**src/rtl/target_stepper.sv**
```systemverilog
// Game-step sequencer: picks LFSR targets on each timeout and scores presses.
// Optional macro WRONG_PRESS_PENALTY_EN makes wrong presses count as misses.
module target_stepper #(
  parameter logic [7:0] SEED     = 8'hA5,
  parameter int         LEVEL2   = 8,
  parameter int         LEVEL3   = 16,
  parameter int         MAX_MISS = 3
) (
  input  logic       clk,
  input  logic       rst,
  input  logic       start,
  input  logic       timeout,
  input  logic [3:0] button,
  output logic       enable,
  output logic [1:0] speed,
  output logic [3:0] led,
  output logic [7:0] score,
  output logic       game_over
);

  typedef enum logic [1:0] {IDLE, RUN, OVER} state_t;

  localparam logic [7:0] LV2 = 8'(LEVEL2);
  localparam logic [7:0] LV3 = 8'(LEVEL3);
  localparam logic [3:0] MM  = 4'(MAX_MISS);

  state_t     state, state_n;
  logic [3:0] miss, miss_n;
  logic       armed, armed_n;
  logic [7:0] lfsr, lfsr_n;
  logic [1:0] idx, idx_n;
  logic       enable_n, game_over_n;
  logic [1:0] speed_n;
  logic [3:0] led_n;
  logic [7:0] score_n;

  logic [7:0] lfsr_step;
  logic [1:0] p, p_adj;
  logic       hit, wrong, pen_miss, miss_inc, init;
  logic [3:0] miss_sum;
  logic [7:0] score_up;

  // State and output registers; reset wins over every input
  always_ff @(posedge clk) begin
    if (rst) begin
      state     <= IDLE;
      enable    <= 1'b0;
      speed     <= 2'd0;
      led       <= 4'd0;
      score     <= 8'd0;
      game_over <= 1'b0;
      miss      <= 4'd0;
      armed     <= 1'b0;
      lfsr      <= SEED;
      idx       <= 2'd0;
    end else begin
      state     <= state_n;
      enable    <= enable_n;
      speed     <= speed_n;
      led       <= led_n;
      score     <= score_n;
      game_over <= game_over_n;
      miss      <= miss_n;
      armed     <= armed_n;
      lfsr      <= lfsr_n;
      idx       <= idx_n;
    end
  end

  // Next-state: press judging, miss counting, target stepping, speed level
  always_comb begin
    state_n     = state;
    enable_n    = enable;
    speed_n     = speed;
    led_n       = led;
    score_n     = score;
    game_over_n = game_over;
    miss_n      = miss;
    armed_n     = armed;
    lfsr_n      = lfsr;
    idx_n       = idx;
    init        = 1'b0;

    lfsr_step = {lfsr[6:0], lfsr[7] ^ lfsr[5] ^ lfsr[4] ^ lfsr[3]};
    p         = lfsr_step[1:0];
    p_adj     = (p == idx) ? p + 2'd1 : p;

    hit   = armed && (button == led);
    wrong = armed && (button != 4'd0) && (button != led);
`ifdef WRONG_PRESS_PENALTY_EN
    pen_miss = wrong;
`else
    pen_miss = 1'b0;
`endif
    miss_inc = (timeout && armed && !hit) || pen_miss;
    miss_sum = miss + {3'd0, miss_inc};
    score_up = (hit && score != 8'hFF) ? score + 8'd1 : score;

    unique case (state)
      IDLE: if (start) init = 1'b1;
      RUN: begin
        if (miss_sum == MM) begin
          state_n     = OVER;
          miss_n      = miss_sum;
          enable_n    = 1'b0;
          led_n       = 4'b1111;
          game_over_n = 1'b1;
          armed_n     = 1'b0;
        end else begin
          miss_n  = miss_sum;
          score_n = score_up;
          if (score_up >= LV3)      speed_n = 2'd2;
          else if (score_up >= LV2) speed_n = 2'd1;
          else                      speed_n = 2'd0;
          if (hit) begin
            armed_n = 1'b0;
            led_n   = 4'd0;
          end
          if (pen_miss) armed_n = 1'b0;
          if (timeout) begin
            lfsr_n  = lfsr_step;
            idx_n   = p_adj;
            led_n   = 4'b0001 << p_adj;
            armed_n = 1'b1;
          end
        end
      end
      OVER: if (start) init = 1'b1;
      default: state_n = IDLE;
    endcase

    if (init) begin
      state_n     = RUN;
      score_n     = 8'd0;
      miss_n      = 4'd0;
      speed_n     = 2'd0;
      lfsr_n      = SEED;
      idx_n       = SEED[1:0];
      led_n       = 4'b0001 << SEED[1:0];
      armed_n     = 1'b1;
      enable_n    = 1'b1;
      game_over_n = 1'b0;
    end
  end

endmodule
```
**config.mk**
```make
export PLATFORM = ihp-sg13g2
export DESIGN_NAME = target_stepper
export DESIGN_NICKNAME = d
export VERILOG_FILES = /design/src/rtl/target_stepper.sv
export SDC_FILE = /design/constraint.sdc
export NUM_CORES = 1
export LEC_CHECK = 0
export ABC_AREA = 1
export BUFFER_PORTS_ARGS = -buffer_cell sg13g2_buf_2
export CORE_MARGIN = 20
export CORE_UTILIZATION = 52
export DETAILED_ROUTE_END_ITERATION = 12
export PLACE_DENSITY = 0.77
export SYNTH_ARGS = -nofsm -noshare
export SYNTH_HDL_FRONTEND = slang
export SYNTH_SLANG_ARGS = --single-unit
```
**constraint.sdc**
```tcl
create_clock -name clk -period 1.33 [get_ports clk]
set_clock_uncertainty 0.05 [all_clocks]
set_input_delay 0.0665 -clock clk [delete_from_list [all_inputs] [get_ports clk]]
set_output_delay 0.0665 -clock clk [all_outputs]
set_load 0.05 [all_outputs]
```
==> impl_metrics.yaml, run 1 <==
pwr:
  ir_drop_mv: 6.13
  p_leak_nw: 98.8
  p_per_area_nw_per_um2: 484
layout:
  fin_util_pct: 79.0
  fillers: 246
  final_cells: 338
  final_nets: 341
  multiInputGateArea_sq_um: 1530
  syn_to_final_growth_pct: 38.7
  layout-drive-gt1-share_pct: 30.2
  seq_area_sq_um: 1630
  n_antenna_cell: 0
clock_tree:
  clkLatencyLatePin_ps: 220
  cts_max_level: 3
  root_buffer: "buf_4"
  tritoncts: "built"
  numCtsBuffers: 9
  cts_sinks: 33
  clk_pin_slew_ps: 40
  clockBufferDepth: 2
worst_setup_path:
  critPathCaptureType: "flop"
  slowest_stage: "dfrbpq_2"
  crit_buf_inv: 2
  crit_path_max_fanout: 4
  crit_chain: "inv_4, nand2_2, nand3_1, nor2b_2, nand2_2, nand2b_2, xnor2_1, a21oi_2, buf_2, nand2_2, nor2_2, nand2_2, a21oi_2"
  r2r_end: "speed[0]$_SDFFE_PP0P_"
  critical-path-top-delay-family: "simple AND/OR/NAND/NOR gates"
  crit_required_ps: 1370
  reg2reg_slack_ps: -80
  cpPeakStageDelay_ps: 200
  arrival_ps: 1450
  critPathKind: "reg2reg"
  cp_common_cell: "nand2_2"
  worstSetupStartpointType: "flop"
  endpoint: "speed[0]$_SDFFE_PP0P_"
  cp.depth: 13
  rr_worst_depth: 13
  r2r_start: "led[1]$_SDFFE_PP0P_"
  crit_start: "led[1]$_SDFFE_PP0P_"
grt:
  grt-ovfl-total: 0
  grt_pass1_wl_um: 9260
  antenna_found_initial: 0
  grt_pass1_vias: 1722
  grt_util_all_layers_pct: 5.91
  grt_max_degree: 9
synthesis:
  synthTopCellsByArea: "dfrbpq_1, a21oi_1, nand2_1"
  synth.distinct_cells: 25
  synth_commonest_cells: "dfrbpq_1, a21oi_1, nand2_1, nor2_1, inv_1"
  synthCells: 216
  syn-mean-instance-area_sq_um: 14.7
  synth_warnings: 1
  yosysTopAreaCell: "dfrbpq_1"
  synth_top_area_share_pct: 50.8
  yosys_register_bits: 33
  ys.flop_type: "dfrbpq_1"
  synth_most_common_cell: "dfrbpq_1"
  netlist_area_sq_um: 3180
  ys_seq_area_share_pct: 50.8
worst_hold_path:
  worstHoldStart: "timeout"
  worst_hold_path_type: "in2reg"
placement:
  place_inst: 303
  dp_hpwl_um: 4270
  gp_congestion: 0.486
  portBuffers: 23
sta:
  setup_ws_ps: -76.2
  holdWs_ps: 36.9
  fmax_mhz: 711
  finalSetupTns_ps: -1080
  hold_violations: 0
  rsz0062_at_grt: "true"
  tightestPinTransition_ps: 259
  slew_headroom_pct: 89.7
  post-route-period-util_pct: 106
  setup_violations: 25
  fanout_violations: 0
  slew_viol_final: 0
  period_needed_ps: 1410
floorplanning:
  well_tap_count: 0
  die_h_um: 118
  rows: 19
  io_pins: 24
  start_util_pct: 57.0
  core_sq_um: 5580
  die_x_um: 118
  die_area_sq_um: 14000
routing:
  remaining_drc_errors: 0
  num_vias: 1702
  drt-wirelength-per-cell_um: 17.8
  antenna_left: 0
  wirelength_um: 6000
  drt_iter0_drc: 50
  firstDrtPassIters: 4
  vias_per_cell: 5.04
run:
  maxCapViolCount: 0
run_status:
  failed_checks: "setup timing"
  outcome: "finished, violations left"
==> cell type report <==
class                   instances  share of cell area [%]
repair buffers                 77                    15.7
tie cells                      33                    5.43
clock buffers                   9                    2.96
inverters                      27                    3.62
flip-flops and latches         33                    36.8
clock inverters                 7                   0.863
multi-input cells             152                    34.6
==> worst min path at each step <==
stage / endpoint / slack [ps] / cells after the start
floorplan: armed$_SDFFE_PP0P_ / 70 / 1
global placement: idx[0]$_SDFFE_PP0P_ / 190 / 2
detailed placement: idx[0]$_SDFFE_PP0P_ / 190 / 2
CTS: idx[1]$_SDFFE_PP0P_ / 30 / 3
global route: idx[1]$_SDFFE_PP0P_ / 30 / 3
finish: idx[1]$_SDFFE_PP0P_ / 40 / 3
==> logic make-up (layout without fill, tap and decap cells) <==
logic type / Yosys count / in the layout / share of synthesized area, %
xor+xnor: 8 / 8 / 3.65
compound gates: 52 / 52 / 15.1
simple gates: 92 / 92 / 24.2
flops: 33 / 33 / 50.8
buf+inv: 30 / 120 / 5.99
other cells: 1 / 33 / 0.228
==> registers in the layout (all words and copies together) (netlist names) <==
| signal | flops |
|---|---|
| lfsr | 8 |
| score | 8 |
| led | 4 |
| miss | 4 |
| idx | 2 |
| speed | 2 |
| state | 2 |
| armed | 1 |
| enable | 1 |
| game_over | 1 |
==> repair_timing <==
item / in CTS / in global routing
setup buffers: 7 / 12
setup endpoints to repair: 23 / 30
pin swaps: 7 / 12
gates resized for setup: 20 / 28
hold buffers: 1 / 0
hold endpoints to repair: 4 / 0
==> cells in the final DEF (no fill, tap or decap), types with 3 or more instances in the layout <==
cell type	Yosys	routed
nor2b_2	1	3
dfrbpq_2	0	5
nor2_1	25	16
nand2_2	4	17
inv_1	24	31
a21oi_2	1	12
o21ai_1	18	18
nand2_1	29	16
buf_4	0	9
a21oi_1	32	21
nor3_1	7	5
dfrbpq_1	33	28
nor2b_1	5	3
nor2_2	4	13
buf_8	1	4
nand3_1	10	10
xor2_1	3	3
buf_1	2	40
nor3_2	1	3
tiehi	1	33
buf_2	0	32
xnor2_1	5	5
==> worst register-to-register path, delay by kind of cell (launching register included) <==
family          cells  stage delay, ps
buf+inv             2             160
simple gates        8             510
compound gates      2             220
xor+xnor            1             140
flops               1             200
==> layer usage <==
layer / part of all wire, % / GRT usage, % / wire (um)
Metal2: 53 / 14.3 / 3180
Metal3: 45 / 9.90 / 2700
Metal4: 2.0 / 0 / 120
Metal5: 0 / 0 / 0
==> per-stage QoR <==
| step | cell area [sq um] | power (mW) | setup slack (ps) |
|---|---|---|---|
| after floorplan | 3440 | 1.53 | -104 |
| after global placement | 3890 | 1.58 | -8.12 |
| after detailed placement | 3890 | 1.59 | -99.2 |
| after CTS | 4200 | 2.10 | -45.1 |
| after global routing | 4410 | 2.21 | -163 |
| final | 4410 | 2.14 | -76.2 |
==> where the power goes <==
group	internal, mW	total, mW	switching, mW
Sequential	1.37	1.38	0.0132
Clock	0.263	0.510	0.246
Combinational	0.0929	0.245	0.152
No activity file was read; power rests on OpenSTA's default activity.
==> run 2, diff against run 1 <==
- CORE_UTILIZATION: 52 -> 57
- PLACE_DENSITY: 0.77 -> 0.81
- clock period: 1.33 -> 1.4 ns (I/O delays scaled with it)
==> run 2 against run 1 <==
Effect of this change:
- the run still ends with setup timing unresolved
- register-to-register slack improved by 70 ps
- sequential cell count did not move
- maximum frequency barely moved
- first-iteration DRC count rose by 22%
- sequential power fell by 5%
- die area fell by 5.8%
- cell area fell by 7.1%
- clock-buffer cell count did not move
- worst hold slack got worse by 9.6 ps
- via count fell by 5.1%
- largest cell class unchanged
==> impl_metrics.yaml, run 2 (synthesis results as in run 1) <==
placement:
  place_area_sq_um: 3710
  gp_congestion: 0.457
  preCtsSetupSlack_ps: 7.86
  portBuffers: 23
  dp_hpwl_um: 4220
sta:
  tightestPinTransition_ps: 309
  post-route-period-util_pct: 100
  setup_ws_ps: -6.37
  slew_viol_final: 0
  hold_violations: 0
  rsz0062_at_grt: "true"
  setup_violations: 1
  slew_headroom_pct: 87.7
  fanout_violations: 0
  fmax_mhz: 711
  period_needed_ps: 1410
  holdWs_ps: 27.4
  finalSetupTns_ps: -6.37
routing:
  num_vias: 1615
  vias_per_cell: 5.19
  remaining_drc_errors: 0
  firstDrtPassIters: 4
  wirelength_um: 5740
  antenna_left: 0
  drt_iter0_drc: 61
  drt-wirelength-per-cell_um: 18.5
layout:
  fin_area_sq_um: 4100
  final_nets: 314
  fillers: 253
  layout_commonest_cell: "tiehi"
  syn_to_final_growth_pct: 28.8
  layout-drive-gt1-share_pct: 24.1
  reg.largest.list: "lfsr (8), score (8)"
  most-common-layout-cells: "tiehi, inv_1, dfrbpq_1, buf_2, a21oi_1"
  n_antenna_cell: 0
worst_setup_path:
  crit_path_max_fanout: 7
  rr_worst_depth: 13
  critPathCaptureType: "flop"
  r2r_end: "speed[0]$_SDFFE_PP0P_"
  arrival_ps: 1450
  crit_required_ps: 1440
  worstSetupStartpointType: "flop"
  reg2reg_slack_ps: -6
  critPathKind: "reg2reg"
  r2r_start: "score[1]$_SDFFE_PP0P_"
pwr:
  ir_drop_mv: 5.29
  p_leak_nw: 99.9
  p_per_area_nw_per_um2: 487
worst_hold_path:
  holdPathStages: 3
  worst_hold_path_type: "in2reg"
  worstHoldStart: "timeout"
  min_to: "idx[1]$_SDFFE_PP0P_"
floorplanning:
  die_area_sq_um: 13200
  start_util_pct: 59.6
  core_sq_um: 5340
  io_pins: 24
  die_h_um: 115
  well_tap_count: 0
  die_x_um: 115
  rows: 19
clock_tree:
  cts_max_level: 3
  cts_sinks: 33
  tritoncts: "built"
  clockBufferDepth: 2
  clk_pin_slew_ps: 40
  numCtsBuffers: 9
  clkLatencyLatePin_ps: 230
  root_buffer: "buf_4"
run_status:
  outcome: "finished, violations left"
  failed_checks: "setup timing"
grt:
  grt_pass1_wl_um: 9120
  grt-ovfl-total: 0
  grt_pass1_vias: 1577
  grt_max_degree: 9
  grt_util_all_layers_pct: 6.49
  antenna_found_initial: 0
run:
  maxCapViolCount: 0
[run 2: cell count changes in the layout (fill, tap and decap cells not counted), moves of 5 or more]
cell / change
buf_1: -21
buf_2: -5
nor2_2: -8
nand2_2: -5
nand2_1: +5
nor2_1: +8
[run 2: report_power, final]
group	switching [mW]	total [mW]	internal [mW]
Combinational	0.129	0.200	0.0709
Sequential	0.0145	1.31	1.30
Clock	0.235	0.485	0.250
Total	0.378	2.00	1.62
[run 2: layout make-up]
| class | count | area, sq um | share of cell area, % |
|---|---|---|---|
| sequential | 33 | 1620 | 39.6 |
| multi-input combinational | 152 | 1440 | 35.2 |
| timing repair buffer | 50 | 470 | 11.5 |
| tie | 33 | 240 | 5.84 |
| inverter | 27 | 156 | 3.81 |
| clock buffer | 9 | 131 | 3.19 |
| clock inverter | 7 | 38.1 | 0.929 |
[run 2: metrics by stage]
stage	total power, mW	utilization (%)	std cells
3_3_place_gp	1.50	69.3	281
5_1_grt	2.07	76.7	311
6_report	2.00	76.7	311
4_1_cts	1.98	73.7	301
2_1_floorplan	1.45	-	248
3_5_place_dp	1.50	69.3	281
[run 2: worst max path at each step]
| stage | startpoint | endpoint | slack, ps | depth (start not counted) |
|---|---|---|---|---|
| floorplan | led[1]$_SDFFE_PP0P_ | lfsr[5]$_SDFFE_PP1P_ | -30 | 13 |
| global placement | led[2]$_SDFFE_PP0P_ | speed[0]$_SDFFE_PP0P_ | 9 | 9 |
| detailed placement | led[2]$_SDFFE_PP0P_ | speed[0]$_SDFFE_PP0P_ | 8 | 10 |
| CTS | led[2]$_SDFFE_PP0P_ | lfsr[1]$_SDFFE_PP0P_ | 20 | 11 |
| global route | score[1]$_SDFFE_PP0P_ | speed[0]$_SDFFE_PP0P_ | -120 | 13 |
| finish | score[1]$_SDFFE_PP0P_ | speed[0]$_SDFFE_PP0P_ | -6 | 13 |
[run 2: critical path: stages (launching register included)]
cell      delay (ps)
dfrbpq_1         220
nand2_1          100
nor2_1           100
nand3_1          110
nand3_1           90
nor3_2            50
buf_8             80
buf_1             60
nand2_1           30
nand2b_1          80
nand2_2           50
nor2b_1          120
nand2_1           60
a21oi_1           70
[run 2: timing repair]
action	CTS	global route
setup buffers	3	10
pin swaps	3	9
setup endpoints to repair	1	28
resized for setup	2	20
hold endpoints to repair	4	0
hold buffers	1	0
[run 2: layer usage]
layer | wire, um | vias up | track usage [%]
Metal1 | - | 880 | -
Metal5 | 0 | - | 0
Metal4 | 262 | 0 | 0
Metal2 | 3110 | 683 | 17.2
Metal3 | 2370 | 52 | 9.65
==> run 3, diff against run 2 <==
- GPL_TIMING_DRIVEN: default -> 1
- MAX_ROUTING_LAYER: default -> Metal4
==> run 3 against run 2 <==
Effect of this change:
- the flow now finishes without violations
- setup slack improved by 26 ps
- cell area increased by 0.18%
- sequential cell count unchanged
- combinational power about the same
- routed wire length is 1.2% lower
- critical path type unchanged
- largest power group unchanged
==> impl_metrics.yaml, run 3 (synthesis results as in run 1) <==
floorplanning:
  die_x_um: 115
  core_sq_um: 5340
  rows: 19
  start_util_pct: 59.6
  die_h_um: 115
  io_pins: 24
  die_area_sq_um: 13200
  well_tap_count: 0
layout:
  n_antenna_cell: 0
  syn_to_final_growth_pct: 29.1
  reg.largest.list: "lfsr (8), score (8)"
  layout_commonest_cell: "tiehi"
  layout-drive-gt1-share_pct: 24.0
  most-common-layout-cells: "tiehi, inv_1, dfrbpq_1, buf_2, a21oi_1"
  seq_area_sq_um: 1620
  fillers: 250
  multiInputGateArea_sq_um: 1440
  final_nets: 315
sta:
  slew_headroom_pct: 87.7
  holdWs_ps: 29.8
  tightestPinTransition_ps: 310
  post-route-period-util_pct: 98.6
  hold_violations: 0
  fanout_violations: 0
  period_needed_ps: 1380
  rsz0062_at_grt: "true"
  setup_ws_ps: 19.6
  slew_viol_final: 0
  setup_violations: 0
  fmax_mhz: 724
worst_setup_path:
  rr_worst_depth: 12
  cp.depth: 12
  endpoint: "speed[0]$_SDFFE_PP0P_"
  slowest_stage: "dfrbpq_2"
  arrival_ps: 1420
  worstSetupStartpointType: "flop"
  crit_path_max_fanout: 7
  crit_start: "led[3]$_SDFFE_PP0P_"
  critPathKind: "reg2reg"
  r2r_end: "speed[0]$_SDFFE_PP0P_"
  crit_chain: "inv_2, nor2_2, nor2_1, nor2b_2, nand3_1, nor3_2, buf_8, xor2_1, nand2_1, nor2_1, nand2_1, a21oi_1"
  crit_buf_inv: 2
  r2r_start: "led[3]$_SDFFE_PP0P_"
  reg2reg_slack_ps: 20
  crit_required_ps: 1440
  cpPeakStageDelay_ps: 190
  critical-path-top-delay-family: "simple AND/OR/NAND/NOR gates"
  critPathCaptureType: "flop"
routing:
  wirelength_metal2_um: 3060
  vias_per_cell: 5.19
  num_vias: 1618
  metal4_length_um: 244
  wl_metal3_um: 2360
  remaining_drc_errors: 0
  firstDrtPassIters: 5
  drt_iter0_drc: 85
  wirelength_um: 5670
  antenna_left: 0
  drt-wirelength-per-cell_um: 18.2
grt:
  antenna_found_initial: 0
  grt_pass1_wl_um: 9140
  grt-ovfl-total: 0
  grt_pass1_vias: 1600
  grt_util_all_layers_pct: 9.04
  grt_max_degree: 9
worst_hold_path:
  worst_hold_path_type: "in2reg"
clock_tree:
  clockBufferDepth: 2
  clk_pin_slew_ps: 40
  cts_max_level: 3
  cts_sinks: 33
  numCtsBuffers: 9
  tritoncts: "built"
  clkLatencyLatePin_ps: 220
  root_buffer: "buf_4"
pwr:
  ir_drop_mv: 5.07
  p_per_area_nw_per_um2: 485
  total_power_mw: 1.99
  p_leak_nw: 100
run_status:
  outcome: "finished, final reports clean"
placement:
  preCtsSetupSlack_ps: 7.86
  portBuffers: 23
  dp_hpwl_um: 4220
  gp_congestion: 0.562
run:
  maxCapViolCount: 0
## run 3: changes by cell type in the layout (fill, tap and decap cells not counted), sizes merged
cell and delta:
buf +1
## run 3: final cells by class
cell class / count / share of cell area [%]
Multi-Input combinational cell: 152 / 35.1
Clock buffer: 9 / 3.18
Timing Repair Buffer: 51 / 11.6
Inverter: 27 / 3.80
Sequential cell: 33 / 39.5
Tie cell: 33 / 5.83
Clock inverter: 7 / 0.928
## run 3: how the worst min path moves through the flow
stage / depth (start not counted) / endpoint / slack (ps) / start
detailed placement: 2 / idx[0]$_SDFFE_PP0P_ / 190 / rst
floorplan: 1 / armed$_SDFFE_PP0P_ / 70 / rst
CTS: 3 / idx[1]$_SDFFE_PP0P_ / 20 / timeout
finish: 3 / idx[1]$_SDFFE_PP0P_ / 30 / timeout
global route: 3 / idx[1]$_SDFFE_PP0P_ / 30 / timeout
global placement: 2 / idx[0]$_SDFFE_PP0P_ / 190 / rst
## run 3: through the flow
stage          TNS, ps  cells  cell area (sq um)  util [%]
2_1_floorplan    -70.2    248               3440         -
3_3_place_gp         0    281               3710      69.3
3_5_place_dp         0    281               3710      69.3
4_1_cts              0    301               3940      73.7
5_1_grt          -1290    312               4110      76.9
6_report             0    312               4110      76.9
## run 3: worst min-delay path, stage by stage
cell and delay, ps:
buf_2 80, nand2_1 60, a21oi_1 60
## run 3: power by group
group	internal (mW)	switching, mW	total (mW)
sequential	1.30	0.0144	1.31
clock	0.250	0.229	0.479
combinational	0.0709	0.129	0.199
## run 3: layer usage
layer   GRT usage (%)  up-vias  part of all wire, %
Metal3           9.62       46                   42
Metal5              -        -                    0
Metal2           17.3      688                   54
Metal1              -      884                    -
Metal4              0        0                  4.3
## run 3: what timing repair did
action                     4_1_cts  5_1_grt
hold endpoints to repair         4        0
setup endpoints to repair        1       28
setup buffers                    3       11
gates cloned                     0        0
pin swaps                        3        9
hold buffers                     1        0
resized for setup                2       20
